### config.mk
export PLATFORM = asap7
export DESIGN_NAME = mux2_result_fifo
export DESIGN_NICKNAME = d
export VERILOG_FILES = /design/src/rtl/mux2_result_fifo.sv
export SDC_FILE = /design/constraint.sdc
export NUM_CORES = 1
export LEC_CHECK = 0
export ABC_AREA = 1
export BUFFER_PORTS_ARGS = -buffer_cell BUFx2_ASAP7_75t_R
export CORE_UTILIZATION = 54
export CORNER = BC
export DETAILED_ROUTE_END_ITERATION = 16
export GPL_TIMING_DRIVEN = 0
export PLACE_DENSITY = 0.84
export SLEW_MARGIN = 10
export SYNTH_ARGS = -nofsm -noshare
export SYNTH_HDL_FRONTEND = slang
export SYNTH_SLANG_ARGS = --single-unit
export TNS_END_PERCENT = 5
### constraint.sdc
# times in ps, capacitances in fF
create_clock -name clk -period 200 [get_ports clk]
set_clock_uncertainty 20 [all_clocks]
set_input_delay 40 -clock clk [delete_from_list [all_inputs] [get_ports clk]]
set_output_delay 40 -clock clk [all_outputs]
set_load 0.5 [all_outputs]
### src/rtl/mux2_result_fifo.sv
// mux2_result_fifo: first-word-fall-through buffer for the 6-bit mux result.
// Captures each valid result word and presents the head word to the consumer
// through a valid/ready handshake. Occupancy is reported as count/full/empty.
// Optional feature macro: MUX2_RESULT_FIFO_STATS_EN adds max_count (high-water
// mark) and stall_cnt (saturating back-pressure cycle counter).
//
// Occupancy states are implicit in count:
//   state   | meaning
//   EMPTY   | count == 0, out_valid low
//   PARTIAL | 0 < count < DEPTH, both sides may move
//   FULL    | count == DEPTH, in_ready low unless flushing
module mux2_result_fifo #(
   parameter int DATA_W = 6,
   parameter int DEPTH  = 8,
   parameter int ADDR_W = $clog2(DEPTH)
) (
   input  logic              clk,
   input  logic              rst,
   input  logic [DATA_W-1:0] in_data,
   input  logic              in_valid,
   output logic              in_ready,
   output logic [DATA_W-1:0] out_data,
   output logic              out_valid,
   input  logic              out_ready,
   input  logic              flush,
   output logic [ADDR_W:0]   count,
   output logic              full,
   output logic              empty
`ifdef MUX2_RESULT_FIFO_STATS_EN
   ,
   output logic [ADDR_W:0]   max_count,
   output logic [7:0]        stall_cnt
`endif
);

   localparam logic [ADDR_W:0]   FULL_CNT = (ADDR_W+1)'(DEPTH);
   localparam logic [ADDR_W:0]   CNT_ONE  = (ADDR_W+1)'(1);
   localparam logic [ADDR_W-1:0] PTR_ONE  = ADDR_W'(1);

   logic [DATA_W-1:0] mem_q [DEPTH];
   logic [ADDR_W-1:0] wr_ptr_q, wr_ptr_d;
   logic [ADDR_W-1:0] rd_ptr_q, rd_ptr_d;
   logic [ADDR_W:0]   count_q, count_d;
   logic              push, pop;

   // Handshake and status decode; a flush cycle never back-pressures the producer.
   always_comb begin
      full      = (count_q == FULL_CNT);
      empty     = (count_q == '0);
      in_ready  = !full || flush;
      out_valid = !empty;
      out_data  = mem_q[rd_ptr_q];
      count     = count_q;
      push      = in_valid && in_ready && !flush;
      pop       = out_valid && out_ready && !flush;
   end

   // Next pointer and occupancy; flush discards any transfer in its cycle.
   always_comb begin
      wr_ptr_d = wr_ptr_q;
      rd_ptr_d = rd_ptr_q;
      count_d  = count_q;
      if (flush) begin
         wr_ptr_d = '0;
         rd_ptr_d = '0;
         count_d  = '0;
      end else begin
         if (push) wr_ptr_d = wr_ptr_q + PTR_ONE;
         if (pop)  rd_ptr_d = rd_ptr_q + PTR_ONE;
         if (push && !pop)      count_d = count_q + CNT_ONE;
         else if (pop && !push) count_d = count_q - CNT_ONE;
      end
   end

   // Pointer and occupancy registers with synchronous reset.
   always_ff @(posedge clk) begin
      if (rst) begin
         wr_ptr_q <= '0;
         rd_ptr_q <= '0;
         count_q  <= '0;
      end else begin
         wr_ptr_q <= wr_ptr_d;
         rd_ptr_q <= rd_ptr_d;
         count_q  <= count_d;
      end
   end

   // Storage array; contents are not cleared by reset or flush.
   always_ff @(posedge clk) begin
      if (push && !rst) mem_q[wr_ptr_q] <= in_data;
   end

`ifdef MUX2_RESULT_FIFO_STATS_EN
   logic [ADDR_W:0] max_count_q, max_count_d;
   logic [7:0]      stall_cnt_q, stall_cnt_d;

   // High-water mark follows count one cycle later; stall counter saturates.
   always_comb begin
      max_count_d = max_count_q;
      stall_cnt_d = stall_cnt_q;
      if (flush) begin
         max_count_d = '0;
         stall_cnt_d = '0;
      end else begin
         if (count_q > max_count_q) max_count_d = count_q;
         if (in_valid && !in_ready && (stall_cnt_q != 8'hFF))
            stall_cnt_d = stall_cnt_q + 8'd1;
      end
   end

   // Statistics registers with synchronous reset.
   always_ff @(posedge clk) begin
      if (rst) begin
         max_count_q <= '0;
         stall_cnt_q <= '0;
      end else begin
         max_count_q <= max_count_d;
         stall_cnt_q <= stall_cnt_d;
      end
   end

   assign max_count = max_count_q;
   assign stall_cnt = stall_cnt_q;
`endif

endmodule

### asap7_excerpts/config.mk
# From asap7/config.mk (excerpt)
# A value set with ?= is a default, which the design's own settings replace.
export DONT_USE_CELLS          = *x1p*_ASAP7* *xp*_ASAP7*
export DONT_USE_CELLS          += SDF* ICG*
export IO_PLACER_H             ?= M4
export IO_PLACER_V             ?= M5
export PLACE_DENSITY ?= 0.60
export MIN_ROUTING_LAYER       ?= M2
export MIN_CLK_ROUTING_LAYER   ?= M4
export MAX_ROUTING_LAYER       ?= M7
### asap7_excerpts/tech.lef
# From asap7/lef/asap7_tech_1x_201209.lef (excerpt)
LAYER M1
  TYPE ROUTING ;
  DIRECTION VERTICAL ;
  PITCH 0.036 ;
  WIDTH 0.018 ;
END M1
LAYER M2
  TYPE ROUTING ;
  DIRECTION HORIZONTAL ;
  WIDTH 0.018 ;
  PITCH 0.045 0.036 ;
END M2
LAYER M3
  TYPE ROUTING ;
  DIRECTION VERTICAL ;
  PITCH 0.036 ;
  WIDTH 0.018 ;
END M3
LAYER M4
  TYPE ROUTING ;
  DIRECTION HORIZONTAL ;
  PITCH 0.048 ;
  WIDTH 0.024 ;
END M4
LAYER M5
  TYPE ROUTING ;
  DIRECTION VERTICAL ;
  PITCH 0.048 ;
  WIDTH 0.024 ;
END M5
LAYER M6
  TYPE ROUTING ;
  DIRECTION HORIZONTAL ;
  PITCH 0.064 ;
  WIDTH 0.032 ;
END M6
LAYER M7
  TYPE ROUTING ;
  DIRECTION VERTICAL ;
  PITCH 0.064 ;
  WIDTH 0.032 ;
  TYPE ROUTING ;
  DIRECTION VERTICAL ;
END M7
# From asap7/lef/asap7sc7p5t_28_R_1x_220121a.lef (excerpt)
SITE asap7sc7p5t
  CLASS CORE ;
  SIZE 0.054 BY 0.270 ;
END asap7sc7p5t
### asap7_excerpts/setRC.tcl
# From asap7/setRC.tcl (excerpt)
# Resistance in kohm and capacitance in fF, per um of wire. Final timing uses extracted values instead.
set_layer_rc -layer M2 -resistance 4.62311E-02 -capacitance 1.84542E-01
set_layer_rc -layer M3 -resistance 3.63251E-02 -capacitance 1.53955E-01
set_layer_rc -layer M4 -resistance 2.03083E-02 -capacitance 1.89434E-01
set_layer_rc -layer M5 -resistance 1.93005E-02 -capacitance 1.71593E-01
set_layer_rc -layer M6 -resistance 1.18619E-02 -capacitance 1.76146E-01
set_layer_rc -layer M7 -resistance 1.25311E-02 -capacitance 1.47030E-01
set_wire_rc -signal -resistance 3.23151E-02 -capacitance 1.73323E-01
set_wire_rc -clock -resistance 5.13971E-02 -capacitance 1.44549E-01
### asap7_excerpts/cells.lib
/* Parts of the Liberty data used for synthesis and timing (excerpt, values as in the source). It
   holds, for a selection of cell families, the type with the most total area after synthesis (run
   1). It also covers part of the worst setup path after synthesis (run 1). Delay tables are given
   for some arcs of that path, cut to the rows and columns near its slews and loads. Of an arc's
   conditions, only those that set its delay on the path are kept. The other tables are samples, cut
   to their first index points. Units and nominal conditions, the same in each file, are given once.
   Other cells, attributes and tables are omitted. */
/* asap7/lib/NLDM/asap7sc7p5t_AO_RVT_FF_nldm_211120.lib.gz */
library (asap7sc7p5t_AO_RVT_FF_nldm_211120) {
  delay_model : table_lookup;
  capacitive_load_unit (1,ff);
  leakage_power_unit : "1pW";
  time_unit : "1ps";
  voltage_unit : "1V";
  nom_temperature : 0;
  nom_voltage : 0.77;
  operating_conditions (PVT_0P77V_0C) {
    process : 1;
    temperature : 0;
    voltage : 0.77;
  }
  lu_table_template (delay_template_7x7_x1) {
    variable_1 : input_net_transition;
    variable_2 : total_output_net_capacitance;
  }
  cell (AO21x1_ASAP7_75t_R) {
    area : 0.08748;
    leakage_power () {
      value : 82.0151;
    }
    pin (Y) {
      direction : output;
      function : "(A1 * A2) + (B)";
      max_capacitance : 46.08;
    }
    pin (A1) {
      direction : input;
      capacitance : 0.620008;
      rise_capacitance : 0.620008;
      fall_capacitance : 0.611597;
    }
    pin (A2) {
      direction : input;
      capacitance : 0.634173;
      rise_capacitance : 0.634173;
      fall_capacitance : 0.634001;
    }
    pin (B) {
      direction : input;
      capacitance : 0.634463;
      rise_capacitance : 0.626818;
      fall_capacitance : 0.634463;
    }
  }
  cell (AOI21x1_ASAP7_75t_R) {
    area : 0.11664;
    pin (Y) {
      direction : output;
      function : "(!A1 * !B) + (!A2 * !B)";
      max_capacitance : 23.04;
      timing () {
        related_pin : "B";
        timing_sense : negative_unate;
        timing_type : combinational;
        when : "(A1 * !A2)";
        cell_fall (delay_template_7x7_x1) {
          index_1 ("10, 20, 40");
          index_2 ("1.44, 2.88");
          values ( \
            "8.12205, 10.7903", \
            "10.2935, 13.6661", \
            "13.1575, 17.6704" \
          );
        }
      }
    }
    pin (A1) {
      direction : input;
      capacitance : 1.23979;
      rise_capacitance : 1.22328;
      fall_capacitance : 1.23979;
    }
    pin (A2) {
      direction : input;
      capacitance : 1.08977;
      rise_capacitance : 1.08884;
      fall_capacitance : 1.08977;
    }
    pin (B) {
      direction : input;
      capacitance : 1.24162;
      rise_capacitance : 1.24162;
      fall_capacitance : 1.23913;
    }
  }
}
/* asap7/lib/NLDM/asap7sc7p5t_INVBUF_RVT_FF_nldm_220122.lib.gz */
library (asap7sc7p5t_INVBUF_RVT_FF_nldm_211120) {
  lu_table_template (delay_template_7x7_x1) {
    variable_1 : input_net_transition;
    variable_2 : total_output_net_capacitance;
  }
  cell (INVx1_ASAP7_75t_R) {
    area : 0.04374;
    pin (Y) {
      direction : output;
      function : "!A";
      max_capacitance : 46.08;
      timing () {
        related_pin : "A";
        timing_sense : negative_unate;
        timing_type : combinational;
        cell_rise (delay_template_7x7_x1) {
          index_1 ("10, 20, 40");
          index_2 ("0.72, 1.44");
          values ( \
            "6.61307, 8.77241", \
            "8.68634, 11.5546", \
            "11.5826, 15.3862" \
          );
        }
      }
    }
    pin (A) {
      direction : input;
      capacitance : 0.683716;
      rise_capacitance : 0.683678;
      fall_capacitance : 0.683716;
    }
  }
}
/* asap7/lib/NLDM/asap7sc7p5t_OA_RVT_FF_nldm_211120.lib.gz */
library (asap7sc7p5t_OA_RVT_FF_nldm_211120) {
  lu_table_template (delay_template_7x7_x1) {
    variable_1 : input_net_transition;
    variable_2 : total_output_net_capacitance;
  }
  cell (OA21x2_ASAP7_75t_R) {
    area : 0.10206;
    leakage_power () {
      value : 118.393;
    }
    pin (Y) {
      direction : output;
      function : "(A1 * B) + (A2 * B)";
      max_capacitance : 92.16;
    }
    pin (A1) {
      direction : input;
      capacitance : 0.618357;
      rise_capacitance : 0.61012;
      fall_capacitance : 0.618357;
    }
    pin (A2) {
      direction : input;
      capacitance : 0.64849;
      rise_capacitance : 0.64849;
      fall_capacitance : 0.648421;
    }
    pin (B) {
      direction : input;
      capacitance : 0.636321;
      rise_capacitance : 0.636321;
      fall_capacitance : 0.629252;
    }
  }
  cell (OAI21x1_ASAP7_75t_R) {
    area : 0.11664;
    pin (Y) {
      direction : output;
      function : "(!A1 * !A2) + (!B)";
      max_capacitance : 46.08;
      timing () {
        related_pin : "A2";
        timing_sense : negative_unate;
        timing_type : combinational;
        cell_fall (delay_template_7x7_x1) {
          index_1 ("10, 20, 40, 80");
          index_2 ("5.76, 11.52, 23.04");
          values ( \
            "17.3292, 28.7951, 51.7664", \
            "19.3591, 30.8321, 53.7934", \
            "22.8269, 34.9538, 57.8568", \
            "28.0669, 41.8763, 65.9036" \
          );
        }
      }
    }
    pin (A1) {
      direction : input;
      capacitance : 1.23921;
      rise_capacitance : 1.23921;
      fall_capacitance : 1.22492;
    }
    pin (A2) {
      direction : input;
      capacitance : 1.07892;
      rise_capacitance : 1.07761;
      fall_capacitance : 1.07892;
    }
    pin (B) {
      direction : input;
      capacitance : 1.37889;
      rise_capacitance : 1.37827;
      fall_capacitance : 1.37889;
    }
  }
}
/* asap7/lib/NLDM/asap7sc7p5t_SIMPLE_RVT_FF_nldm_211120.lib.gz */
library (asap7sc7p5t_SIMPLE_RVT_FF_nldm_250407) {
  lu_table_template (delay_template_7x7) {
    variable_1 : input_net_transition;
    variable_2 : total_output_net_capacitance;
  }
  cell (FAx1_ASAP7_75t_R) {
    area : 0.20412;
    pin (CON) {
      direction : output;
      function : "(!A * !B) + (!A * !CI) + (!B * !CI)";
      max_capacitance : 46.08;
      timing () {
        related_pin : "CI";
        timing_sense : negative_unate;
        timing_type : combinational;
        when : "(A * !B)";
        cell_fall (delay_template_7x7) {
          index_1 ("20, 40");
          index_2 ("0.72, 1.44, 2.88");
          values ( \
            "15.3452, 18.5059, 24.4997", \
            "19.2568, 23.4233, 30.4684" \
          );
        }
      }
    }
    pin (SN) {
      direction : output;
      function : "(A * B * !CI) + (A * !B * CI) + (!A * B * CI) + (!A * !B * !CI)";
      max_capacitance : 46.08;
    }
    pin (A) {
      direction : input;
      capacitance : 2.04328;
      rise_capacitance : 2.04328;
      fall_capacitance : 2.0414;
    }
    pin (B) {
      direction : input;
      capacitance : 2.24198;
      rise_capacitance : 2.23871;
      fall_capacitance : 2.24198;
    }
    pin (CI) {
      direction : input;
      capacitance : 1.65129;
      rise_capacitance : 1.64904;
      fall_capacitance : 1.65129;
    }
  }
  cell (NAND2x1_ASAP7_75t_R) {
    area : 0.08748;
    cell_leakage_power : 73.0228;
    leakage_power () {
      value : 73.0228;
    }
    pin (Y) {
      direction : output;
      function : "(!A) + (!B)";
      max_capacitance : 46.08;
      timing () {
        related_pin : "B";
        timing_sense : negative_unate;
        timing_type : combinational;
        cell_fall (delay_template_7x7) {
          index_1 ("5, 10, 20");
          index_2 ("0.72, 1.44");
          values ( \
            "5.07962, 6.60964", \
            "6.2146, 8.04685", \
            "7.52647, 9.95867" \
          );
        }
      }
    }
    pin (A) {
      direction : input;
      capacitance : 1.07898;
      rise_capacitance : 1.07898;
      fall_capacitance : 1.04531;
    }
    pin (B) {
      direction : input;
      capacitance : 1.08055;
      rise_capacitance : 1.07894;
      fall_capacitance : 1.08055;
    }
  }
  cell (NOR2x1_ASAP7_75t_R) {
    area : 0.08748;
    cell_leakage_power : 45.8729;
    leakage_power () {
      value : 45.8729;
    }
    pin (Y) {
      direction : output;
      function : "(!A * !B)";
      max_capacitance : 46.08;
    }
    pin (A) {
      direction : input;
      capacitance : 1.08944;
      rise_capacitance : 1.05275;
      fall_capacitance : 1.08944;
    }
    pin (B) {
      direction : input;
      capacitance : 1.10419;
      rise_capacitance : 1.10419;
      fall_capacitance : 1.10223;
    }
  }
}
/* asap7/lib/NLDM/asap7sc7p5t_SEQ_RVT_FF_nldm_220123.lib */
library (asap7sc7p5t_SEQ_RVT_FF_nldm_220123) {
  lu_table_template (delay_template_7x7) {
    variable_1 : input_net_transition;
    variable_2 : total_output_net_capacitance;
  }
  power_lut_template (passive_power_template_7x1) {
    variable_1 : input_transition_time;
  }
  cell (DFFHQNx1_ASAP7_75t_R) {
    area : 0.2916;
    leakage_power () {
      value : 150.698;
    }
    pin (QN) {
      direction : output;
      function : "IQN";
      max_capacitance : 46.08;
      timing () {
        related_pin : "CLK";
        timing_sense : non_unate;
        timing_type : rising_edge;
        cell_fall (delay_template_7x7) {
          index_1 ("5, 10, 20");
          index_2 ("2.88, 5.76");
          values ( \
            "41.5655, 50.4255", \
            "43.095, 51.954", \
            "45.8049, 54.6668" \
          );
        }
      }
    }
    pin (CLK) {
      direction : input;
      capacitance : 0.52201;
      rise_capacitance : 0.517449;
      fall_capacitance : 0.52201;
      internal_power () {
        when : "(!D * !QN)";
        fall_power (passive_power_template_7x1) {
          index_1 ("5, 10");
          values ( \
            "0.729938, 0.724046" \
          );
        }
      }
    }
    pin (D) {
      direction : input;
      capacitance : 0.62135;
      rise_capacitance : 0.62135;
      fall_capacitance : 0.619256;
    }
    ff (IQN,IQNN) {
      clocked_on : "CLK";
      next_state : "!D";
    }
  }
}
Use of the excerpt's cells after synthesis (run 1).
Instances and area: DFFHQNx1 (count 61, total area 17.788 µm²); AO21x1 (count 79, total area 6.911 µm²); NAND2x1 (count 62, total area 5.424 µm²); OA21x2 (count 32, total area 3.266 µm²); NOR2x1 (count 21, total area 1.837 µm²); INVx1 (count 29, total area 1.268 µm²); AOI21x1 (count 7, total area 0.816 µm²); OAI21x1 (count 5, total area 0.583 µm²); FAx1 (count 1, total area 0.204 µm²); other types (13) (count 67, total area 7.188 µm²); all cells (count 364, total area 45.285 µm²).

Cell delays on the worst setup path before layout (run 1). No wires, ideal clock.

Path type: reg-to-reg. Clock arrival at the launching flip-flop: 0.0 ps.

Arcs: DFFHQNx1 (timing arc CLK->QN, edge in and out rise->fall, input transition 0.0 ps, output load 5.36 fF, cell delay 47.7 ps); NAND2x1 (timing arc A->Y, edge in and out fall->rise, input transition 36.3 ps, output load 2.87 fF, cell delay 23.7 ps); OAI21x1 (timing arc A2->Y, edge in and out rise->fall, input transition 28.0 ps, output load 6.88 fF, cell delay 23.0 ps); NAND2x1 (timing arc A->Y, edge in and out fall->rise, input transition 36.5 ps, output load 1.65 fF, cell delay 19.5 ps); FAx1 (timing arc CI->CON, edge in and out rise->fall, input transition 21.7 ps, output load 1.92 fF, cell delay 21.0 ps); INVx1 (timing arc A->Y, edge in and out fall->rise, input transition 31.0 ps, output load 1.24 fF, cell delay 12.7 ps); AOI21x1 (timing arc B->Y, edge in and out rise->fall, input transition 15.3 ps, output load 2.48 fF, cell delay 11.5 ps); OAI21x1 (timing arc A2->Y, edge in and out fall->rise, input transition 24.8 ps, output load 1.08 fF, cell delay 12.4 ps); NAND2x1 (timing arc B->Y, edge in and out rise->fall, input transition 16.4 ps, output load 1.10 fF, cell delay 8.2 ps); NOR2x1 (timing arc B->Y, edge in and out fall->rise, input transition 12.8 ps, output load 0.62 fF, cell delay 7.5 ps).

Data arrival time: 187.2 ps. Data required time: 164.6 ps. Path slack: -22.6 ps.

==> results of run 1 <==
-- layer usage --
metal / GRT usage, % / wire length (µm) / share of wire, %
M6: 0 / 0 / 0
M4: 2.45 / 81 / 9.5
M2: 20.2 / 338 / 40
M5: 3.09 / 19 / 2.2
M3: 17.2 / 413 / 48
M7: 0 / 0 / 0
-- tightest hold or removal path, stage by stage --
cell and delay, ps:
BUFx2 10, BUFx2 16, OA21x2 17
-- power by group through the flow --
stage / logic (mW) / clock network [mW] / registers (mW)
5_1_grt: 0.167 / 0.461 / 0.515
6_report: 0.160 / 0.444 / 0.513
3_3_place_gp: 0.149 / 0 / 0.532
4_1_cts: 0.159 / 0.445 / 0.513
3_5_place_dp: 0.151 / 0 / 0.533
2_1_floorplan: 0.120 / 0 / 0.530
-- synthesized netlist by cell type, types with 6 or more instances --
cell type / count
AO21x1: 79
BUFx6f: 6
OR4x1: 18
OA21x2: 32
BUFx2: 8
AOI21x1: 7
INVx1: 29
NAND2x1: 62
AND3x1: 13
NAND2x2: 7
NOR2x1: 21
DFFHQNx1: 61
-- per-stage QoR --
step | utilization [%] | TNS, ps | hold slack, ps | worst slack, ps
2_1_floorplan | - | -287 | 21.0 | -13.0
3_3_place_gp | 60.2 | -1155 | 21.9 | -39.1
3_5_place_dp | 60.2 | -1248 | 22.9 | -39.4
4_1_cts | 64.8 | -1011 | 3.53 | -58.6
5_1_grt | 64.9 | -1411 | 2.18 | -66.5
6_report | 64.9 | -1000 | 4.63 | -60.3
-- registers in the layout, indices dropped and copies added (netlist names), named ones only --
signal,cells
count,4
mem_q,48
rd_ptr_q,3
wr_ptr_q,3
-- worst min-delay path by stage --
| stage | start | end | slack [ps] | depth (start not counted) |
|---|---|---|---|---|
| final | in_data[3] | mem_q[0][3]$_DFFE_PP_ | 5 | 3 |
| after global routing | in_data[3] | mem_q[4][3]$_DFFE_PP_ | 2 | 3 |
| after CTS | in_data[3] | mem_q[4][3]$_DFFE_PP_ | 4 | 3 |
| after detailed placement | rd_ptr_q[2]$_SDFFE_PP0P_ | rd_ptr_q[2]$_SDFFE_PP0P_ | 23 | 2 |
| after global placement | rd_ptr_q[2]$_SDFFE_PP0P_ | flip-flop | 22 | 2 |
| after floorplan | rd_ptr_q[2]$_SDFFE_PP0P_ | flip-flop | 21 | 2 |
-- timing repair --
action	CTS	global route
setup buffers	4	1
hold endpoints to repair	28	0
hold buffers	7	0
cloned	1	0
endpoints found under the setup margin	61	65
resized for setup	23	2
pin swaps	11	7
-- logic make-up (layout without fill, tap and decap cells) --
logic type | after synthesis | count (layout) | synth area share [%]
AND/OR/NAND/NOR | 129 | 129 | 27.1
AO/OA/AOI/OAI | 123 | 123 | 25.6
flip-flops | 61 | 61 | 39.3
buffers and inverters | 49 | 100 | 7.21
adder cells (fa/ha/maj) | 1 | 1 | 0.451
XOR/XNOR | 1 | 1 | 0.354
-- layout by cell type, fill, tap and decap left out --
cell type  instances
AND2x2             3
NAND2x2            9
INVx5              1
DFFHQNx2           2
BUFx6f             9
BUFx2             35
OA21x2            32
INVx3              1
NAND3x1            2
BUFx3             18
FAx1               1
INVx2              1
BUFx12             4
OR4x1             18
AO21x1            79
NAND2x1           60
NOR3x1             1
XOR2x2             1
NOR2x1            21
INVx4              1
BUFx24             1
NOR2x2             2
BUFx4f             1
AOI21x1            7
OAI21x1            5
DFFHQNx1          59
AND3x1            13
INVx1             27
BUFx12f            1
-- layout make-up --
cell class,instances,area [µm²],area share [%]
Clock buffer,15,2.14,4.06
Buffer,18,2.16,4.09
Sequential cell,61,17.8,33.8
Multi-Input combinational cell,254,24.3,46.1
Tap cell,66,1.92,3.65
Timing Repair Buffer,36,2.89,5.47
Inverter,31,1.50,2.85
==> flow_metrics.env, run 1 <==
export IMPL_postRouteAntennaNets=0
export IMPL_ys_top_cells_by_area="DFFHQNx1, AO21x1, NAND2x1"
export IMPL_post_route_min_period_ps=260
export IMPL_startpoint_type="flip-flop"
export IMPL_violations="negative setup slack"
export IMPL_p_leak_nw=36.9
export IMPL_io_pins=25
export IMPL_grt_max_degree=11
export IMPL_cts_root_buf="BUFx2"
export IMPL_cp_top_family="flip-flops"
export IMPL_avgSynthCellArea_um2=0.124
export IMPL_final_cells=481
export IMPL_gp_congestion=0.572
export IMPL_dpl_hpwl_um=624
export IMPL_diodes=0
export IMPL_comb_power_share_pct=14.3
export IMPL_max_slew_margin_pct=79.3
export IMPL_initial_core_util_pct=55.7
export IMPL_clk_pin_slew_ps=25
export IMPL_syn_nets=376
export IMPL_placed_area_um2=49.0
export IMPL_reg2reg_from="count[3]$_SDFFE_PP0P_"
export IMPL_drive_gt1_share_pct=29.4
export IMPL_area_growth_syn_to_layout_pct=16.5
export IMPL_cellPowerDensity_nw_per_um2=21200
export IMPL_clkSinkCount=61
export IMPL_port_buffers=23
export IMPL_ys_ff_latch=61
export IMPL_yosys_area_top_type_share_pct=39.3
export IMPL_drc=0
export IMPL_avgViaCountPerCell=6.77
export IMPL_critPathCapture="out_data[5]"
export IMPL_clkPwrFrac_pct=39.7
export IMPL_max_vdd_ir_drop_mv=6.41
export IMPL_crit_cells=7
export IMPL_outcome="finished with violations"
export IMPL_p_total_mw=1.12
export IMPL_ff2ff_setup_slack_ps=-22
export IMPL_fmax_mhz=3840
export IMPL_synthCells=364
export IMPL_seqPwrFrac_pct=46.0
export IMPL_final_nets=423
export IMPL_rsz0062_at_grt="yes"
export IMPL_syn_area_um2=45.3
export IMPL_fillers=391
export IMPL_tightestPinTransition_ps=66.2
export IMPL_ys_types=22
export IMPL_grt_total_usage_pct=8.80
export IMPL_setup_viol=60
export IMPL_dieArea_um2=124
export IMPL_drv_cap=0
export IMPL_design_area_um2=52.8
export IMPL_final_max_slew_viol_count=0
export IMPL_drtIter0Drc=104
export IMPL_ys_seq_area_share_pct=39.3
export IMPL_cts_made_buffers=9
export IMPL_r2r_end="mem_q[6][0]$_DFFE_PP_"
export IMPL_crit_type="reg -> out"
export IMPL_path_buf_inv=3
export IMPL_p_sw_mw=0.262
export IMPL_synth_top_area_cell="DFFHQNx1"
export IMPL_timing_hold_violations_final=0
export IMPL_path_max_fanout=4
export IMPL_vias=3255
export IMPL_core_area_um2=81.3
export IMPL_hold_path_class="in -> reg"
export IMPL_wire_per_inst_um=1.77
export IMPL_p_sw_share_pct=23.5
export IMPL_drt_pass1_iter_count=3
export IMPL_die_w_um=11.2
export IMPL_max_stage_delay_ps=51
export IMPL_grt_pass1_vias=3060
export IMPL_path_cells="BUFx6f -> BUFx3 -> AO21x1 -> AO21x1 -> AO21x1 -> NAND2x1 -> BUFx3"
export IMPL_grt_pass1_wl_um=1390
export IMPL_p_int_mw=0.854
export IMPL_routed_wl_um=853
export IMPL_path_common_cell="AO21x1"
export IMPL_clockBufferDepth=2
export IMPL_synthFlopType="DFFHQNx1"
export IMPL_crit_arrival_ps=200
export IMPL_chipHeight_um=11.2
export IMPL_rr_worst_depth=7
export IMPL_ys_warn_count=1
export IMPL_cp_slowest_cell="DFFHQNx2"
export IMPL_gr_total_overflow=0
export IMPL_htreeDepth=3
export IMPL_required_ps=140
export IMPL_fin_crit_sh_pct=130
export IMPL_layout_setup_ws_ps=-60.3
export IMPL_endpoint_kind="output port"
export IMPL_cts_tree="done"
export IMPL_clock_latency_ps=46
export IMPL_fp_row_count=33
export IMPL_async_flop_share_pct=0
export IMPL_dp_cells=453
No activity file was read; power rests on OpenSTA's default activity.
==> run 2, diff against run 1 <==
Settings changed: SETUP_SLACK_MARGIN set to 15.0.
==> run 2 against run 1 <==
  * The run still ends with negative setup slack unresolved
  * Global-route usage barely moved
  * Die area did not move
  * Largest power group unchanged
  * Register-to-register slack about the same
  * Sequential share of layout area increased by 0.26 points
  * Critical path type unchanged
  * Critical endpoint is now out_data[1]
  * Worst hold slack better by 0.52 ps
  * Total power shrank 8.6%
  * Final area is 0.77% lower
  * Sequential power barely moved
  * Critical path depth unchanged
  * Wire length is 1.1% lower
  * Non-clock buffer count fell by 1
==> flow_metrics.env, run 2 (synthesis gave the netlist of run 1 again) <==
export IMPL_layout_setup_ws_ps=-58.5
export IMPL_post_route_min_period_ps=259
export IMPL_drive_gt1_share_pct=29.5
export IMPL_rsz0062_at_grt="yes"
export IMPL_wl_m2_um=330
export IMPL_path_max_fanout=4
export IMPL_timing_hold_violations_final=0
export IMPL_worst_hold_slack_ps=5.15
export IMPL_grt_pass1_vias=3103
export IMPL_final_nets=422
export IMPL_fmax_mhz=3870
export IMPL_endpoint_kind="output port"
export IMPL_clkSinkCount=61
export IMPL_dieArea_um2=124
export IMPL_grt_total_usage_pct=8.76
export IMPL_crit_cells=7
export IMPL_initial_core_util_pct=55.7
export IMPL_cts_root_buf="BUFx2"
export IMPL_diodes=0
export IMPL_fin_crit_sh_pct=129
export IMPL_chipHeight_um=11.2
export IMPL_rr_worst_depth=9
export IMPL_wl_m4_um=74
export IMPL_crit_type="reg -> out"
export IMPL_hold_depth=3
export IMPL_required_ps=140
export IMPL_gr_total_overflow=0
export IMPL_avgViaCountPerCell=6.62
export IMPL_cp_top_family="flip-flops"
export IMPL_largest_reg_flops=48
export IMPL_hold_path_class="in -> reg"
export IMPL_drtIter0Drc=46
export IMPL_final_max_slew_viol_count=0
export IMPL_grt_max_degree=11
export IMPL_drt_pass1_iter_count=4
export IMPL_io_pins=25
export IMPL_fp_row_count=33
export IMPL_clock_latency_ps=45
export IMPL_crit_arrival_ps=199
export IMPL_dp_slack_ps=-42.0
export IMPL_cts_tree="done"
export IMPL_drv_cap=0
export IMPL_top_layer="M5"
export IMPL_gp_congestion=0.585
export IMPL_clk_pin_slew_ps=23
export IMPL_setup_viol=57
export IMPL_clockBufferDepth=2
export IMPL_path_common_cell="AO21x1"
export IMPL_max_vdd_ir_drop_mv=5.32
export IMPL_p_leak_nw=36.5
export IMPL_vias=3179
export IMPL_min_from="in_data[5]"
export IMPL_core_area_um2=81.3
export IMPL_final_cell_mix="AO21x1, NAND2x1, DFFHQNx1, BUFx2, OA21x2"
export IMPL_violations="negative setup slack"
export IMPL_reg2reg_from="count[3]$_SDFFE_PP0P_"
export IMPL_postRouteAntennaNets=0
export IMPL_max_slew_margin_pct=79.6
export IMPL_wire_per_inst_um=1.76
export IMPL_routed_wl_um=844
export IMPL_dr_wl_m3_um=422
export IMPL_layout_commonest_cell="AO21x1"
export IMPL_path_buf_inv=3
export IMPL_startpoint_type="flip-flop"
export IMPL_htreeDepth=3
export IMPL_top_register="mem_q"
export IMPL_cp_slowest_cell="DFFHQNx2"
export IMPL_cellPowerDensity_nw_per_um2=19500
export IMPL_path_cells="BUFx6f -> BUFx6f -> AO21x1 -> AO21x1 -> AO21x1 -> NAND2x1 -> BUFx3"
export IMPL_tightestPinTransition_ps=65.2
export IMPL_outcome="finished with violations"
export IMPL_max_stage_delay_ps=51
export IMPL_die_w_um=11.2
export IMPL_dpl_hpwl_um=626
export IMPL_area_growth_syn_to_layout_pct=15.6
export IMPL_grt_pass1_wl_um=1390
export IMPL_port_buffers=23
export IMPL_cts_made_buffers=9
export IMPL_drc=0
run 2: layout make-up:
| cell class | instances | area [µm²] |
|---|---|---|
| Clock buffer | 13 | 1.47 |
| Sequential cell | 61 | 17.8 |
| Fill cell | 390 | 28.9 |
| Timing Repair Buffer | 35 | 2.86 |
| Inverter | 31 | 1.52 |
| Buffer | 18 | 2.17 |
| Multi-Input combinational cell | 254 | 24.5 |
| Clock inverter | 2 | 0.146 |
| Tap cell | 66 | 1.92 |
run 2: stage by stage:
stage | area [µm²] | TNS [ps] | std cells | util, % | power, mW
floorplan | 45.4 | -287 | 364 | - | 0.650
global placement | 49.0 | -1133 | 453 | 60.2 | 0.681
detailed placement | 49.0 | -1217 | 453 | 60.2 | 0.684
CTS | 52.2 | -984 | 480 | 64.2 | 1.02
global route | 52.4 | -1446 | 480 | 64.4 | 1.04
finish | 52.4 | -1011 | 480 | 64.4 | 1.02
run 2: worst register-to-register path: stages, from the launching register on:
cell and delay (ps):
DFFHQNx2 56, NAND2x2 18, OAI21x1 23, NAND2x1 20, FAx1 21, INVx1 15, AOI21x1 13, OAI21x1 13
NAND2x1 9, NOR2x1 8
run 2: layer usage:
layer | vias to the layer above | track usage (%)
M1 | 1310 | -
M2 | 1695 | 19.1
M3 | 153 | 18.0
M4 | 21 | 2.78
M5 | 0 | 2.58
M6 | 0 | 0
M7 | - | 0
run 2: what timing repair did:
item	4_1_cts	5_1_grt
hold endpoints to repair	28	0
pin swaps	22	12
gates cloned	1	0
endpoints found under the setup margin	67	71
hold buffers	7	0
setup buffers	4	0
gates resized for setup	26	6
run 2: final timing paths:
kind / to / slack, ps
setup / recovery: out_data[1] / -59
hold reg to reg: flip-flop / 24
setup reg to reg: count[2]$_SDFFE_PP0P_ / -22
hold / removal: mem_q[0][5]$_DFFE_PP_ / 5
run 2: report_power, final:
part	internal (mW)	total, mW	switching [mW]
Clock	0.177	0.346	0.169
Combinational	0.0877	0.161	0.0737
Sequential	0.496	0.513	0.0170
Total	0.761	1.02	0.260
==> run 3, diff against run 2 <==
Settings changed: ABC_AREA 1 to unset, CELL_PAD_IN_SITES_DETAIL_PLACEMENT set to 1, CELL_PAD_IN_SITES_GLOBAL_PLACEMENT set to 1, CORE_UTILIZATION 54 to 43, SKIP_CTS_REPAIR_TIMING set to 1.
==> run 3 against run 2 <==
  * The run still ends with negative setup slack unresolved
  * Register-to-register slack got worse by 46 ps
  * Critical path depth up 3
  * Count of clock-buffer cells in the layout is 1 higher
  * Combinational power is 5% higher
  * Synthesized cell count is 10% lower
  * First-iteration DRC count up 91%
  * Sequential share of layout area grew 0.82 points
  * Maximum frequency is 3.3% lower
  * Non-clock buffer count grew 15
  * Clock power fell by 4%
  * Total power rose by 0.21%
  * Wire length grew 3.4%
==> flow_metrics.env, run 3 <==
export IMPL_ys_seq_area_share_pct=42.3
export IMPL_reg2reg_from="count[2]$_SDFFE_PP0P_"
export IMPL_initial_core_util_pct=44.0
export IMPL_p_leak_nw=37.0
export IMPL_final_nets=400
export IMPL_clockBufferDepth=2
export IMPL_synth_top_area_cell="DFFHQNx1"
export IMPL_timing_hold_violations_final=0
export IMPL_layout_setup_ws_ps=-67.5
export IMPL_path_buf_inv=1
export IMPL_drc=0
export IMPL_fin_crit_sh_pct=134
export IMPL_cts_made_buffers=9
export IMPL_avgViaCountPerCell=6.49
export IMPL_placed_area_um2=45.9
export IMPL_yosys_top_cells_count="DFFHQNx1, AO21x1, NAND2x1, NOR2x1, INVx1"
export IMPL_post_route_min_period_ps=267
export IMPL_endpoint_kind="flip-flop"
export IMPL_violations="negative setup slack"
export IMPL_synthCells=327
export IMPL_busiest_layer="M3"
export IMPL_ff2ff_setup_slack_ps=-67
export IMPL_layout_commonest_cell="DFFHQNx1"
export IMPL_grt_total_usage_pct=7.27
export IMPL_port_buffers=23
export IMPL_ys_types=28
export IMPL_outcome="finished with violations"
export IMPL_top_register="mem_q"
export IMPL_io_pins=25
export IMPL_final_cell_mix="DFFHQNx1, AO21x1, BUFx2, NOR2x1, NAND2x1"
export IMPL_largest_reg_flops=48
export IMPL_core_area_um2=95.5
export IMPL_hold_depth=3
export IMPL_drive_gt1_share_pct=41.5
export IMPL_r2r_end="count[2]$_SDFFE_PP0P_"
export IMPL_tightestPinTransition_ps=53.0
export IMPL_max_vdd_ir_drop_mv=6.48
export IMPL_rr_worst_depth=10
export IMPL_min_from="rst"
export IMPL_final_cells=465
export IMPL_drtIter0Drc=88
export IMPL_area_growth_syn_to_layout_pct=22.0
export IMPL_die_w_um=11.9
export IMPL_cts_root_buf="BUFx2"
export IMPL_wire_per_inst_um=1.88
export IMPL_htreeDepth=3
export IMPL_postRouteAntennaNets=0
export IMPL_fillers=673
export IMPL_min_to="count[3]$_SDFFE_PP0P_"
export IMPL_vias=3020
export IMPL_diodes=0
export IMPL_clock_latency_ps=45
export IMPL_async_flop_share_pct=0
export IMPL_dieArea_um2=141
export IMPL_dp_cells=422
export IMPL_crit_arrival_ps=287
export IMPL_use_m4_pct=2.75
export IMPL_ys_top_cells_by_area="DFFHQNx1, AO21x1, NAND2x1"
export IMPL_hold_path_class="in -> reg"
export IMPL_ys_ff_latch=61
export IMPL_syn_nets=339
export IMPL_worst_hold_slack_ps=4.23
export IMPL_grt_use_m3_pct=15.9
export IMPL_dpl_hpwl_um=599
export IMPL_startpoint_type="flip-flop"
export IMPL_cts_tree="done"
export IMPL_final_max_slew_viol_count=0
export IMPL_use_m2_pct=15.1
export IMPL_fp_row_count=36
export IMPL_cp_slowest_cell="DFFHQNx2"
export IMPL_path_max_fanout=4
export IMPL_avgSynthCellArea_um2=0.128
export IMPL_cp_top_family="simple AND/OR/NAND/NOR gates"
export IMPL_gp_congestion=0.532
export IMPL_syn_area_um2=42.0
export IMPL_gr_total_overflow=0
export IMPL_synth_most_common_cell="DFFHQNx1"
export IMPL_max_stage_delay_ps=50
export IMPL_clk_pin_slew_ps=24
export IMPL_ys_warn_count=1
export IMPL_clkSinkCount=61
export IMPL_drv_cap=0
export IMPL_synthFlopType="DFFHQNx1"
export IMPL_routed_wl_um=873
export IMPL_max_slew_margin_pct=83.4
export IMPL_grt_pass1_vias=2850
export IMPL_chipHeight_um=11.9
export IMPL_path_cells="BUFx3 -> AND4x2 -> OR3x2 -> NAND2x2 -> FAx1 -> NOR2x1 -> OA211x2 -> AO32x1 -> XNOR2x2 -> AND2x2"
export IMPL_design_area_um2=51.3
export IMPL_dp_slack_ps=-78.5
export IMPL_grt_max_degree=11
export IMPL_yosys_area_top_type_share_pct=42.3
export IMPL_cellPowerDensity_nw_per_um2=20000
export IMPL_fmax_mhz=3740
export IMPL_rsz0062_at_grt="yes"
export IMPL_crit_type="reg -> reg"
export IMPL_drt_pass1_iter_count=3
export IMPL_setup_viol=67
export IMPL_required_ps=220
export IMPL_grt_pass1_wl_um=1300
run 3: changes by cell type in the layout (fill, tap and decap cells not counted), sizes merged, moves of 5 or more:
cell	change
AO21	-37
NAND2	-33
OA211	+21
OR4	-18
BUF	+16
OA21	-14
AND4	+11
NOR2	+11
OR3	+10
AND3	-7
AOI21	-7
OR2	+7
XNOR2	+5
run 3: final cells by class:
cell class | instances | area (µm²) | area share (%)
multi-input combinational | 215 | 21.7 | 42.3
sequential | 61 | 17.9 | 34.8
timing repair buffer | 50 | 4.13 | 8.05
buffer | 18 | 2.35 | 4.58
tap | 72 | 2.10 | 4.10
inverter | 33 | 1.55 | 3.01
clock buffer | 14 | 1.43 | 2.79
clock inverter | 2 | 0.146 | 0.284
run 3: kinds of logic after synthesis:
kind of cell	Yosys count	synth area share, %
compound gates	90	21.7
xor+xnor	6	2.29
fa+ha+maj	1	0.486
buf+inv	51	7.36
flops	61	42.3
simple gates	118	25.8
run 3: worst max-delay path by stage:
| stage | depth (start not counted) | from | slack, ps | to |
|---|---|---|---|---|
| 3_5_place_dp | 10 | count[1]$_SDFFE_PP0P_ | -78 | count[2]$_SDFFE_PP0P_ |
| 5_1_grt | 10 | count[0]$_SDFFE_PP0P_ | -75 | count[2]$_SDFFE_PP0P_ |
| 2_1_floorplan | 10 | count[1]$_SDFFE_PP0P_ | -65 | count[2]$_SDFFE_PP0P_ |
| 3_3_place_gp | 10 | count[1]$_SDFFE_PP0P_ | -75 | count[2]$_SDFFE_PP0P_ |
| 6_report | 10 | count[2]$_SDFFE_PP0P_ | -67 | count[2]$_SDFFE_PP0P_ |
| 4_1_cts | 6 | flip-flop | -85 | out_data[2] |
run 3: tightest hold or removal path, stage by stage:
cell and delay (ps):
BUFx2 16, OR5x1 19, NAND2x1 6
run 3: per-layer routing:
layer  wire [µm]  up-vias
M1             -     1225
M2           353     1667
M3           454      114
M4            55       14
M5            10        0
M6             0        0
M7             0        -
run 3: stage by stage:
| stage | TNS (ps) | power, mW | utilization, % |
|---|---|---|---|
| after floorplan | -269 | 0.657 | - |
| after global placement | -992 | 0.691 | 48.0 |
| after detailed placement | -1089 | 0.693 | 48.0 |
| after CTS | -1414 | 1.01 | 49.7 |
| after global routing | -1566 | 1.05 | 53.7 |
| final | -1262 | 1.02 | 53.7 |
run 3: where the power goes:
group          switching (mW)  internal, mW  total, mW  leakage [nW]
Clock                   0.170         0.162      0.332          1.16
Combinational          0.0639         0.105      0.169          26.9
Sequential             0.0243         0.498      0.522          8.91
Total                   0.258         0.765       1.02          37.0
